--- src/rtl/key_debouncer.sv ---
// key_debouncer
//   Debounces an active-low, asynchronous push-button and produces a clean
//   pressed level, one-cycle press/release strobes and an optional
//   auto-repeat strobe while the key stays held.
//
// Ports
//   clk           in   sole clock, rising edge
//   rst           in   synchronous reset, active high
//   key_n_raw     in   raw bouncing button, 0 = pressed (asynchronous)
//   key_level     out  debounced pressed level (1 = pressed), registered
//   press_pulse   out  one-cycle strobe on an accepted press
//   release_pulse out  one-cycle strobe on an accepted release
//   repeat_pulse  out  one-cycle auto-repeat strobe while held
module key_debouncer #(
  parameter int unsigned DEBOUNCE_CYCLES = 500000,
  parameter int unsigned REPEAT_EN       = 1,
  parameter int unsigned REPEAT_DELAY    = 25000000,
  parameter int unsigned REPEAT_PERIOD   = 5000000,
  parameter int unsigned CNT_W           = 25
) (
  input  logic clk,
  input  logic rst,
  input  logic key_n_raw,
  output logic key_level,
  output logic press_pulse,
  output logic release_pulse,
  output logic repeat_pulse
);

  localparam logic [CNT_W-1:0] DB_LAST  = CNT_W'(DEBOUNCE_CYCLES - 1);
  localparam logic [CNT_W-1:0] DLY_LAST = CNT_W'(REPEAT_DELAY - 1);
  localparam logic [CNT_W-1:0] PER_LAST = CNT_W'(REPEAT_PERIOD - 1);

  typedef enum logic [1:0] {
    IDLE         = 2'd0,
    PRESS_WAIT   = 2'd1,
    HELD         = 2'd2,
    RELEASE_WAIT = 2'd3
  } state_e;

  // Two-flop synchronizer; resets to the released level so k_s starts at 0.
  logic [1:0] sync_q;
  logic       k_s;

  always_ff @(posedge clk) begin
    if (rst) sync_q <= 2'b11;
    else     sync_q <= {sync_q[0], key_n_raw};
  end

  assign k_s = ~sync_q[1];

  state_e           state_q, state_d;
  logic [CNT_W-1:0] db_cnt_q, db_cnt_d;
  logic [CNT_W-1:0] rpt_cnt_q, rpt_cnt_d;
  logic             rpt_first_q, rpt_first_d;
  logic             level_q, level_d;
  logic             press_q, press_d;
  logic             rel_q, rel_d;
  logic             rpt_q, rpt_d;

  // State register (also holds counters and registered outputs)
  always_ff @(posedge clk) begin
    if (rst) begin
      state_q     <= IDLE;
      db_cnt_q    <= '0;
      rpt_cnt_q   <= '0;
      rpt_first_q <= 1'b1;
      level_q     <= 1'b0;
      press_q     <= 1'b0;
      rel_q       <= 1'b0;
      rpt_q       <= 1'b0;
    end else begin
      state_q     <= state_d;
      db_cnt_q    <= db_cnt_d;
      rpt_cnt_q   <= rpt_cnt_d;
      rpt_first_q <= rpt_first_d;
      level_q     <= level_d;
      press_q     <= press_d;
      rel_q       <= rel_d;
      rpt_q       <= rpt_d;
    end
  end

  // Next-state logic with debounce counter. The counter holds the number of
  // agreeing samples already seen in a WAIT state; the sample that makes it
  // reach DEBOUNCE_CYCLES commits the transition on the same edge.
  always_comb begin
    state_d  = state_q;
    db_cnt_d = db_cnt_q;
    unique case (state_q)
      IDLE: begin
        db_cnt_d = '0;
        if (k_s) state_d = PRESS_WAIT;
      end
      PRESS_WAIT: begin
        if (!k_s) begin
          state_d  = IDLE;
          db_cnt_d = '0;
        end else if (db_cnt_q == DB_LAST) begin
          state_d  = HELD;
          db_cnt_d = '0;
        end else begin
          db_cnt_d = db_cnt_q + CNT_W'(1);
        end
      end
      HELD: begin
        db_cnt_d = '0;
        if (!k_s) state_d = RELEASE_WAIT;
      end
      RELEASE_WAIT: begin
        if (k_s) begin
          state_d  = HELD;
          db_cnt_d = '0;
        end else if (db_cnt_q == DB_LAST) begin
          state_d  = IDLE;
          db_cnt_d = '0;
        end else begin
          db_cnt_d = db_cnt_q + CNT_W'(1);
        end
      end
      default: begin
        state_d  = IDLE;
        db_cnt_d = '0;
      end
    endcase
  end

  // Output logic. Outputs are registered from state_d so they line up with
  // the state register. The repeat counter only advances on edges that land
  // in HELD, so time in RELEASE_WAIT shifts the schedule by exactly the
  // cycles spent there and no repeat can be emitted into RELEASE_WAIT.
  always_comb begin
    rpt_cnt_d   = rpt_cnt_q;
    rpt_first_d = rpt_first_q;
    rpt_d       = 1'b0;
    press_d     = (state_q == PRESS_WAIT)   && (state_d == HELD);
    rel_d       = (state_q == RELEASE_WAIT) && (state_d == IDLE);
    level_d     = (state_d == HELD) || (state_d == RELEASE_WAIT);

    if (press_d) begin
      rpt_cnt_d   = '0;
      rpt_first_d = 1'b1;
    end else if (state_d == HELD) begin
      // Counter restarts on every hit, even with repeat disabled, so it never wraps.
      if (rpt_cnt_q == (rpt_first_q ? DLY_LAST : PER_LAST)) begin
        rpt_cnt_d   = '0;
        rpt_first_d = 1'b0;
        rpt_d       = (REPEAT_EN != 0);
      end else begin
        rpt_cnt_d = rpt_cnt_q + CNT_W'(1);
      end
    end else if (state_d == IDLE) begin
      rpt_cnt_d   = '0;
      rpt_first_d = 1'b1;
    end
  end

  assign key_level     = level_q;
  assign press_pulse   = press_q;
  assign release_pulse = rel_q;
  assign repeat_pulse  = rpt_q;

endmodule

--- config.mk ---
export PLATFORM = asap7
export DESIGN_NAME = key_debouncer
export DESIGN_NICKNAME = d
export VERILOG_FILES = /design/src/rtl/key_debouncer.sv
export SDC_FILE = /design/constraint.sdc
export NUM_CORES = 1
export LEC_CHECK = 0
export BUFFER_PORTS_ARGS = -buffer_cell BUFx3_ASAP7_75t_R
export CORE_MARGIN = 1.2
export CORE_UTILIZATION = 51
export CORNER = BC
export DETAILED_ROUTE_END_ITERATION = 16
export PLACE_DENSITY = 0.69
export SLEW_MARGIN = 20
export SYNTH_ARGS = -nofsm -noshare
export SYNTH_HDL_FRONTEND = slang
export SYNTH_SLANG_ARGS = --single-unit
--- constraint.sdc ---
# times in ps, capacitances in fF
create_clock -name clk -period 260 [get_ports clk]
set_input_delay 52 -clock clk [delete_from_list [all_inputs] [get_ports clk]]
set_output_delay 52 -clock clk [all_outputs]
set_load 10 [all_outputs]
==> flow_metrics.env, run 1 <==
export IMPL_start_util_pct=52.9
export IMPL_h_tree_depth=3
export IMPL_timing_final_crit_period_ps=246
export IMPL_floorplan_core_area_um2=86.3
export IMPL_layout_drive_gt1_share_pct=30.2
export IMPL_setup_worst_path_end_class="register"
export IMPL_run_status="complete, no violations"
export IMPL_worst_slew_margin_rel_pct=80.1
export IMPL_fp_dieArea_um2=141
export IMPL_achievable_frequency_mhz=4060
export IMPL_dpl_instance_area_um2=48.0
export IMPL_routed_via_count=3167
export IMPL_post_route_util_pct=58.5
export IMPL_grt_first_pass_wirelength_um=1320
export IMPL_place_port_buffers=6
export IMPL_unrepaired_setup_endpoints_after_global_routing="false"
export IMPL_die_boundary_width_um=11.9
export IMPL_syn_to_final_growth_pct=10.6
export IMPL_syn_area_um2=45.6
export IMPL_timing_hold_worst_start="key_n_raw"
export IMPL_m4_wirelength_um=35
export IMPL_cts_buffers=9
export IMPL_tritoncts="done"
export IMPL_cts_root_to_sink_buffers=2
export IMPL_postSynthRegisterBits=58
export IMPL_worstSetupStartpoint="db_cnt_q[2]"
export IMPL_number_of_primary_i_o_pins=7
export IMPL_routedLengthm2_um=306
export IMPL_row_count=34
export IMPL_setup_viol=0
export IMPL_timing_max_transition_violations_final=0
export IMPL_die_y_um=11.9
export IMPL_synth_seq_area_share_pct=37.1
export IMPL_irDropWorstVdd_mv=3.82
export IMPL_total_power_w=0.000719
export IMPL_detailedRoute_firstPassIterationCount=3
export IMPL_post_cts_setup_buffer_count=0
export IMPL_synth_largest_area_cell="DFFHQNx1_ASAP7_75t_R"
export IMPL_mappedNetlistNets=361
export IMPL_grt_overflow_total=0
export IMPL_hold_buffers=0
export IMPL_netlist_cell_types=35
export IMPL_post_synth_inst_count=358
export IMPL_ant_nets=0
export IMPL_synth_flop_cell="DFFHQNx1_ASAP7_75t_R"
export IMPL_clockRootBuffer="BUFx2_ASAP7_75t_R"
export IMPL_m3WireLength_um=422
export IMPL_yosysWarnings=1
export IMPL_finalInstanceArea_um2=50.4
export IMPL_power_leakage_nw=33.1
export IMPL_largest_net_degree_at_the_start_of_global_routing=22
export IMPL_tightestPinTransition_ps=63.7
export IMPL_numClockSinks=58
export IMPL_dp_hpwl_um=570
export IMPL_layout_commonest_cell="DFFHQNx1_ASAP7_75t_R"
export IMPL_fillers=466
export IMPL_diodes=0
export IMPL_synth_top_cell_area_share_pct=37.1
export IMPL_groute_usage_overall_pct=7.28
export IMPL_worstSkewPairLatency_ps=46
export IMPL_syn_area_per_cell_um2=0.127
export IMPL_worstPathMaxFanout=13
export IMPL_detail_route_vias_per_cell=7.10
export IMPL_cp_arrival_ps=280
export IMPL_initialDrtViolationCount=76
export IMPL_route_top_layer_used="M5"
export IMPL_synthArstFlopShare_pct=0
export IMPL_finalHoldViolCount=0
export IMPL_hp_class="primary input to register"
export IMPL_finalWeightedCongestion=0.563
export IMPL_timing_critical_path_required_ps=294
export IMPL_grt_pass1_vias=3018
export IMPL_drc=0
export IMPL_route_final_wire_length_um=780
export IMPL_synth_top_cells_by_area="DFFHQNx1_ASAP7_75t_R, AND3x1_ASAP7_75t_R, AO21x1_ASAP7_75t_R"
export IMPL_final_net_count=376
export IMPL_setup_worst_path_class="register to register"
export IMPL_worst_case_clock_skew_ps=4.01
export IMPL_post_drt_wl_per_cell_um=1.75
export IMPL_clk_pin_slew_ps=25
export IMPL_finalCritPeriodShare_pct=94.7
export IMPL_reg2reg_from="db_cnt_q[2]"
export IMPL_post_cts_resize_count=0
export IMPL_layout_common_cells="DFFHQNx1_ASAP7_75t_R, INVx1_ASAP7_75t_R, AND3x1_ASAP7_75t_R"
export IMPL_power_density_nw_per_um2=14300
export IMPL_critical_path_startpoint_type="register"
export IMPL_cap_violations=0
==> cell families (layout without fill, tap and decap cells) <==
family | after synthesis | in the layout | share of synthesized area [%]
compound gates | 70 | 70 | 17.2
xor+xnor | 9 | 9 | 3.16
buf+inv | 54 | 74 | 6.62
flops | 58 | 58 | 37.1
simple gates | 167 | 167 | 36.0
==> registers in the layout, indices dropped and copies added, names as in the netlist <==
register       flops
db_cnt_q          25
rpt_cnt_q         25
state_q            2
sync_q             2
press_pulse        1
release_pulse      1
repeat_pulse       1
rpt_first_q        1
==> layer usage <==
layer / vias to the layer above / GRT usage, %
M1: 1299 / -
M2: 1747 / 15.4
M3: 104 / 15.5
M4: 17 / 2.20
M5: 0 / 2.12
M6: 0 / 0
M7: - / 0
==> path summary, 6_finish.rpt <==
kind	to	slack, ps	cells past startpoint
worst max-delay path	rpt_cnt_q[13]	14	7
worst min-delay path	sync_q[0]	18	2
worst max register to register	rpt_cnt_q[13]	14	7
worst min register to register	sync_q[1]	30	1
==> per-stage QoR <==
stage | hold slack (ps) | instances | TNS, ps | setup WS (ps)
2_1_floorplan | 28.9 | 358 | -60.9 | -24.2
3_3_place_gp | 29.4 | 430 | 0 | 17.0
3_5_place_dp | 29.9 | 430 | 0 | 14.6
4_1_cts | 15.9 | 446 | 0 | 14.3
5_1_grt | 14.0 | 446 | 0 | 7.97
6_report | 17.6 | 446 | 0 | 13.8
==> worst max-delay path: stages (launching register included) <==
cell	delay, ps
DFFHQNx1_ASAP7_75t_R	47
OR5x1_ASAP7_75t_R	37
BUFx3_ASAP7_75t_R	21
OR5x1_ASAP7_75t_R	35
OA31x2_ASAP7_75t_R	31
AO21x1_ASAP7_75t_R	27
OA22x2_ASAP7_75t_R	22
AOI211x1_ASAP7_75t_R	10
==> synth_stat cells, types with 4 or more instances <==
cell                  instances
XOR2x2_ASAP7_75t_R            6
NOR3x1_ASAP7_75t_R            6
AOI21x1_ASAP7_75t_R           6
OR3x4_ASAP7_75t_R             4
AO21x1_ASAP7_75t_R           25
BUFx2_ASAP7_75t_R            14
OR4x2_ASAP7_75t_R             4
OR5x1_ASAP7_75t_R            16
AND2x2_ASAP7_75t_R           19
AOI211x1_ASAP7_75t_R          6
OR3x1_ASAP7_75t_R            11
OA21x2_ASAP7_75t_R           18
OR4x1_ASAP7_75t_R             6
OR2x2_ASAP7_75t_R            13
AND5x1_ASAP7_75t_R            6
OAI21x1_ASAP7_75t_R           7
INVx1_ASAP7_75t_R            37
DFFHQNx1_ASAP7_75t_R         58
NOR2x1_ASAP7_75t_R           16
AND4x1_ASAP7_75t_R           11
NAND2x1_ASAP7_75t_R          21
AND3x1_ASAP7_75t_R           29
==> power by group <==
part           switching [W]  leakage (nW)  internal [W]
Clock               0.000140          2.14      0.000231
Sequential        0.00000107          9.47      0.000334
Combinational     0.00000783          21.5    0.00000510
==> final cells by class <==
cell class | count | area, µm² | share of cell area [%]
timing repair buffer | 21 | 1.84 | 3.64
clock inverter | 3 | 0.219 | 0.434
tap | 68 | 1.98 | 3.93
multi-input combinational | 246 | 25.7 | 50.9
sequential | 58 | 16.9 | 33.5
inverter | 37 | 1.62 | 3.21
clock buffer | 13 | 2.20 | 4.36
Power figures use the tool's default switching activity.
==> inputs of run 2 (changes only) <==
--- a/config.mk
+++ b/config.mk
@@ -11,6 +11,7 @@
 export CORNER = BC
 export DETAILED_ROUTE_END_ITERATION = 16
 export PLACE_DENSITY = 0.69
+export RECOVER_POWER = 50
 export SLEW_MARGIN = 20
 export SYNTH_ARGS = -nofsm -noshare
 export SYNTH_HDL_FRONTEND = slang
==> run 2 against run 1 <==
Net effect: clock-buffer cell count unchanged; sequential share of layout area up 0.097 points; sequential power is essentially flat; largest cell class unchanged; hold slack lost 0.13 ps.
==> flow_metrics.env, run 2 (synthesis gave the netlist of run 1 again) <==
export IMPL_multiInputGateArea_um2=25.7
export IMPL_timing_max_transition_violations_final=0
export IMPL_groute_usage_overall_pct=7.28
export IMPL_diodes=0
export IMPL_h_tree_depth=3
export IMPL_ant_nets=0
export IMPL_clk_pin_slew_ps=25
export IMPL_start_util_pct=52.9
export IMPL_layout_cells_non_filler=446
export IMPL_row_count=34
export IMPL_fillers=467
export IMPL_floorplan_core_area_um2=86.3
export IMPL_post_cts_resize_count=0
export IMPL_irDropWorstVdd_mv=3.82
export IMPL_grt_first_pass_wirelength_um=1320
export IMPL_worst_r2r_cell_count=7
export IMPL_timing_critical_path_required_ps=294
export IMPL_die_boundary_width_um=11.9
export IMPL_total_power_w=0.000720
export IMPL_hold_buffers=0
export IMPL_cp_arrival_ps=280
export IMPL_route_final_wire_length_um=781
export IMPL_finalCritPeriodShare_pct=94.7
export IMPL_critical_path_startpoint_type="register"
export IMPL_layout_commonest_cell="DFFHQNx1_ASAP7_75t_R"
export IMPL_setup_worst_path_end_class="register"
export IMPL_numClockSinks=58
export IMPL_unrepaired_setup_endpoints_after_global_routing="false"
export IMPL_run_status="complete, no violations"
export IMPL_grt_pass1_vias=3018
export IMPL_post_cts_setup_buffer_count=0
export IMPL_number_of_primary_i_o_pins=7
export IMPL_top_regs="db_cnt_q: 25 flops, rpt_cnt_q: 25 flops"
export IMPL_drc=0
export IMPL_worstSkewPairLatency_ps=46
export IMPL_fp_dieArea_um2=141
export IMPL_syn_to_final_growth_pct=10.3
export IMPL_power_density_nw_per_um2=14300
export IMPL_clockRootBuffer="BUFx2_ASAP7_75t_R"
export IMPL_timing_final_crit_period_ps=246
export IMPL_cap_violations=0
export IMPL_layout_drive_gt1_share_pct=30.2
export IMPL_layout_common_cells="DFFHQNx1_ASAP7_75t_R, INVx1_ASAP7_75t_R, AND3x1_ASAP7_75t_R"
export IMPL_grt_overflow_total=0
export IMPL_area_sequential_um2=16.9
export IMPL_cts_buffers=9
export IMPL_hold_path_depth=2
export IMPL_routed_via_count=3161
export IMPL_hp_class="primary input to register"
export IMPL_place_port_buffers=6
export IMPL_die_y_um=11.9
export IMPL_largest_net_degree_at_the_start_of_global_routing=22
export IMPL_place_detailed_instances=430
export IMPL_post_drt_wl_per_cell_um=1.75
export IMPL_worst_slew_margin_rel_pct=80.0
export IMPL_tritoncts="done"
export IMPL_fin_tns_setup_ps=0
export IMPL_achievable_frequency_mhz=4060
export IMPL_worstPathMaxFanout=13
export IMPL_finalHoldViolCount=0
export IMPL_finalWeightedCongestion=0.563
export IMPL_tightestPinTransition_ps=64.1
export IMPL_dp_hpwl_um=570
export IMPL_detail_route_vias_per_cell=7.09
export IMPL_initialDrtViolationCount=83
export IMPL_power_leakage_nw=32.7
export IMPL_final_net_count=376
export IMPL_detailedRoute_firstPassIterationCount=3
export IMPL_setup_worst_path_class="register to register"
export IMPL_cts_root_to_sink_buffers=2
export IMPL_worst_case_clock_skew_ps=4.11
export IMPL_setup_viol=0
-- run 2: cell count changes in the layout (fill, tap and decap cells not counted) --
cell,change
BUFx3_ASAP7_75t_R,-10
BUFx2_ASAP7_75t_R,+10
-- run 2: worst paths after layout --
kind	from	to	slack [ps]
worst max register to register	db_cnt_q[2]	rpt_cnt_q[13]	14
worst max-delay path	db_cnt_q[2]	rpt_cnt_q[13]	14
worst min-delay path	key_n_raw	sync_q[0]	18
worst min register to register	sync_q[0]	sync_q[1]	30
-- run 2: cell type report --
type | count | share of cell area, %
repair buffers | 21 | 3.36
clock buffers | 13 | 4.38
clock inverters | 3 | 0.435
well taps | 68 | 3.94
multi-input cells | 246 | 51.0
inverters | 37 | 3.22
flip-flops and latches | 58 | 33.6
-- run 2: power by group --
group	switching [W]	internal (W)
clock network	0.000141	0.000231
logic	0.00000788	0.00000496
registers	0.00000107	0.000334
total	0.000150	0.000570
-- run 2: worst max-delay path, cell delays in order, from the launching register on --
cell	delay, ps
DFFHQNx1_ASAP7_75t_R	47
OR5x1_ASAP7_75t_R	37
BUFx3_ASAP7_75t_R	21
OR5x1_ASAP7_75t_R	35
OA31x2_ASAP7_75t_R	31
AO21x1_ASAP7_75t_R	27
OA22x2_ASAP7_75t_R	22
AOI211x1_ASAP7_75t_R	10
-- run 2: per-stage QoR --
step | cell area (µm²) | setup WS (ps) | utilization (%) | hold WS [ps]
floorplan | 45.6 | -24.2 | - | 28.9
global placement | 48.0 | 17.0 | 55.7 | 29.4
detailed placement | 48.0 | 14.6 | 55.7 | 29.9
CTS | 50.4 | 14.3 | 58.5 | 15.9
global route | 50.3 | 8.12 | 58.3 | 14.0
finish | 50.3 | 13.7 | 58.3 | 17.5
-- run 2: per-layer routing --
layer	track usage, %	wire length (µm)	part of all wire [%]	up-vias
M1	-	-	-	1299
M2	15.4	307	39	1745
M3	15.5	424	54	100
M4	2.20	34	4.4	17
M5	2.12	16	2.0	0
M6	0	0	0	0
M7	0	0	0	-
==> inputs of run 3 (changes only) <==
--- a/config.mk
+++ b/config.mk
@@ -10,7 +10,7 @@
 export CORE_UTILIZATION = 51
 export CORNER = BC
 export DETAILED_ROUTE_END_ITERATION = 16
-export PLACE_DENSITY = 0.69
+export PLACE_DENSITY = 0.73
 export RECOVER_POWER = 50
 export SLEW_MARGIN = 20
 export SYNTH_ARGS = -nofsm -noshare
==> run 3 against run 2 <==
Net effect: wire length fell by 0.77%; critical endpoint is now db_cnt_q[24]; clock skew fell by 0.076 ps; non-clock buffer count rose by 8; core utilization fell by 0.10 points; combinational power barely moved; critical path depth fell by 1; hold slack improved by 0.79 ps; clock-buffer cell count rose by 2; register-to-register slack barely moved; die area did not move; cell count rose by 1.6%; highest routed layer unchanged; cell area fell by 0.17%; critical path type unchanged.
==> flow_metrics.env, run 3 (synthesis gave the netlist of run 1 again) <==
export IMPL_layout_commonest_cell="DFFHQNx1_ASAP7_75t_R"
export IMPL_worst_r2r_cell_count=6
export IMPL_h_tree_depth=3
export IMPL_route_final_wire_length_um=775
export IMPL_fillers=459
export IMPL_worst_slew_margin_rel_pct=81.7
export IMPL_routed_via_count=3162
export IMPL_tightestPinTransition_ps=58.5
export IMPL_grt_pass1_vias=2991
export IMPL_timing_critical_path_required_ps=297
export IMPL_grt_overflow_total=0
export IMPL_irDropWorstVdd_mv=3.01
export IMPL_numClockSinks=58
export IMPL_detailedRoute_firstPassIterationCount=3
export IMPL_floorplan_core_area_um2=86.3
export IMPL_hp_class="primary input to register"
export IMPL_achievable_frequency_mhz=4050
export IMPL_post_cts_resize_count=0
export IMPL_fp_dieArea_um2=141
export IMPL_finalHoldViolCount=0
export IMPL_place_port_buffers=6
export IMPL_timing_hold_worst_start="key_n_raw"
export IMPL_total_power_w=0.000616
export IMPL_timing_max_transition_violations_final=0
export IMPL_worstPathMaxFanout=8
export IMPL_critical_path_startpoint_type="register"
export IMPL_start_util_pct=52.9
export IMPL_power_leakage_nw=33.0
export IMPL_top_regs="db_cnt_q: 25 flops, rpt_cnt_q: 25 flops"
export IMPL_finalInstanceArea_um2=50.2
export IMPL_cp_arrival_ps=284
export IMPL_layout_common_cells="DFFHQNx1_ASAP7_75t_R, INVx1_ASAP7_75t_R, AND3x1_ASAP7_75t_R"
export IMPL_number_of_primary_i_o_pins=7
export IMPL_initialDrtViolationCount=57
export IMPL_reg2reg_from="db_cnt_q[3]"
export IMPL_run_status="complete, no violations"
export IMPL_routedLengthm2_um=303
export IMPL_finalCritPeriodShare_pct=94.9
export IMPL_row_count=34
export IMPL_m4_wirelength_um=43
export IMPL_syn_to_final_growth_pct=10.1
export IMPL_detail_route_vias_per_cell=6.98
export IMPL_finalWeightedCongestion=0.577
export IMPL_dpl_instance_area_um2=48.7
export IMPL_groute_usage_overall_pct=7.20
export IMPL_hold_buffers=0
export IMPL_grt_first_pass_wirelength_um=1320
export IMPL_worstSetupStartpoint="db_cnt_q[3]"
export IMPL_final_net_count=384
export IMPL_area_sequential_um2=16.9
export IMPL_layout_drive_gt1_share_pct=31.4
export IMPL_power_density_nw_per_um2=12300
export IMPL_die_y_um=11.9
export IMPL_diodes=0
export IMPL_drc=0
export IMPL_setup_worst_path_end_class="register"
export IMPL_dp_hpwl_um=576
export IMPL_post_cts_setup_buffer_count=0
export IMPL_unrepaired_setup_endpoints_after_global_routing="false"
export IMPL_timing_final_crit_period_ps=247
export IMPL_worstSkewPairLatency_ps=45
export IMPL_cap_violations=0
export IMPL_largest_net_degree_at_the_start_of_global_routing=22
export IMPL_multiInputGateArea_um2=25.7
export IMPL_tritoncts="done"
export IMPL_cts_buffers=9
export IMPL_clockRootBuffer="BUFx2_ASAP7_75t_R"
export IMPL_hold_path_depth=2
export IMPL_cts_root_to_sink_buffers=2
export IMPL_clk_pin_slew_ps=22
export IMPL_setup_viol=0
export IMPL_worst_case_clock_skew_ps=4.03
export IMPL_die_boundary_width_um=11.9
export IMPL_ant_nets=0
export IMPL_setup_worst_path_class="register to register"
export IMPL_setup_reg_to_reg_worst_slack_ps=13
export IMPL_m3WireLength_um=416
export IMPL_post_drt_wl_per_cell_um=1.71
-- run 3: cell count changes in the layout (fill, tap and decap cells not counted), sizes merged --
cell  before  now
BUF       34   44
INV       40   37
-- run 3: area by class of cell --
cell class | instances | share of cell area (%)
multi-input cells | 246 | 51.1
well taps | 68 | 3.95
clock buffers | 15 | 3.31
repair buffers | 29 | 4.70
flip-flops and latches | 58 | 33.7
inverters | 37 | 3.22
-- run 3: final timing paths --
kind | endpoint
hold reg to reg | sync_q[1]
setup reg to reg | db_cnt_q[24]
setup / recovery | db_cnt_q[24]
hold / removal | sync_q[0]
-- run 3: per-stage QoR --
stage	worst slack, ps	instances	TNS (ps)	util [%]	hold slack [ps]
4_1_cts	11.6	453	0	58.4	17.1
6_report	13.2	453	0	58.2	18.3
5_1_grt	6.67	453	0	58.2	14.8
3_5_place_dp	9.06	438	0	56.5	31.0
3_3_place_gp	11.7	438	0	56.5	29.6
2_1_floorplan	-24.2	358	-60.9	-	28.9
-- run 3: critical path, stage by stage (launching register included) --
cell and delay (ps):
DFFHQNx1_ASAP7_75t_R 40, OR5x1_ASAP7_75t_R 36, OR5x1_ASAP7_75t_R 30, OR5x1_ASAP7_75t_R 52, OR5x1_ASAP7_75t_R 41, XOR2x2_ASAP7_75t_R 27
AND2x4_ASAP7_75t_R 13
-- run 3: report_power, final --
group | switching [W] | internal, W | total, W
logic | 0.00000779 | 0.00000495 | 0.0000128
clock network | 0.000122 | 0.000146 | 0.000268
registers | 0.00000112 | 0.000334 | 0.000336
-- run 3: per-layer routing --
metal	track usage, %	vias up	share of wire [%]
M2	15.4	1723	39
M3	15.3	111	54
M1	-	1314	-
M6	0	0	0
M4	2.40	14	5.5
M5	1.82	0	1.5
M7	0	-	0
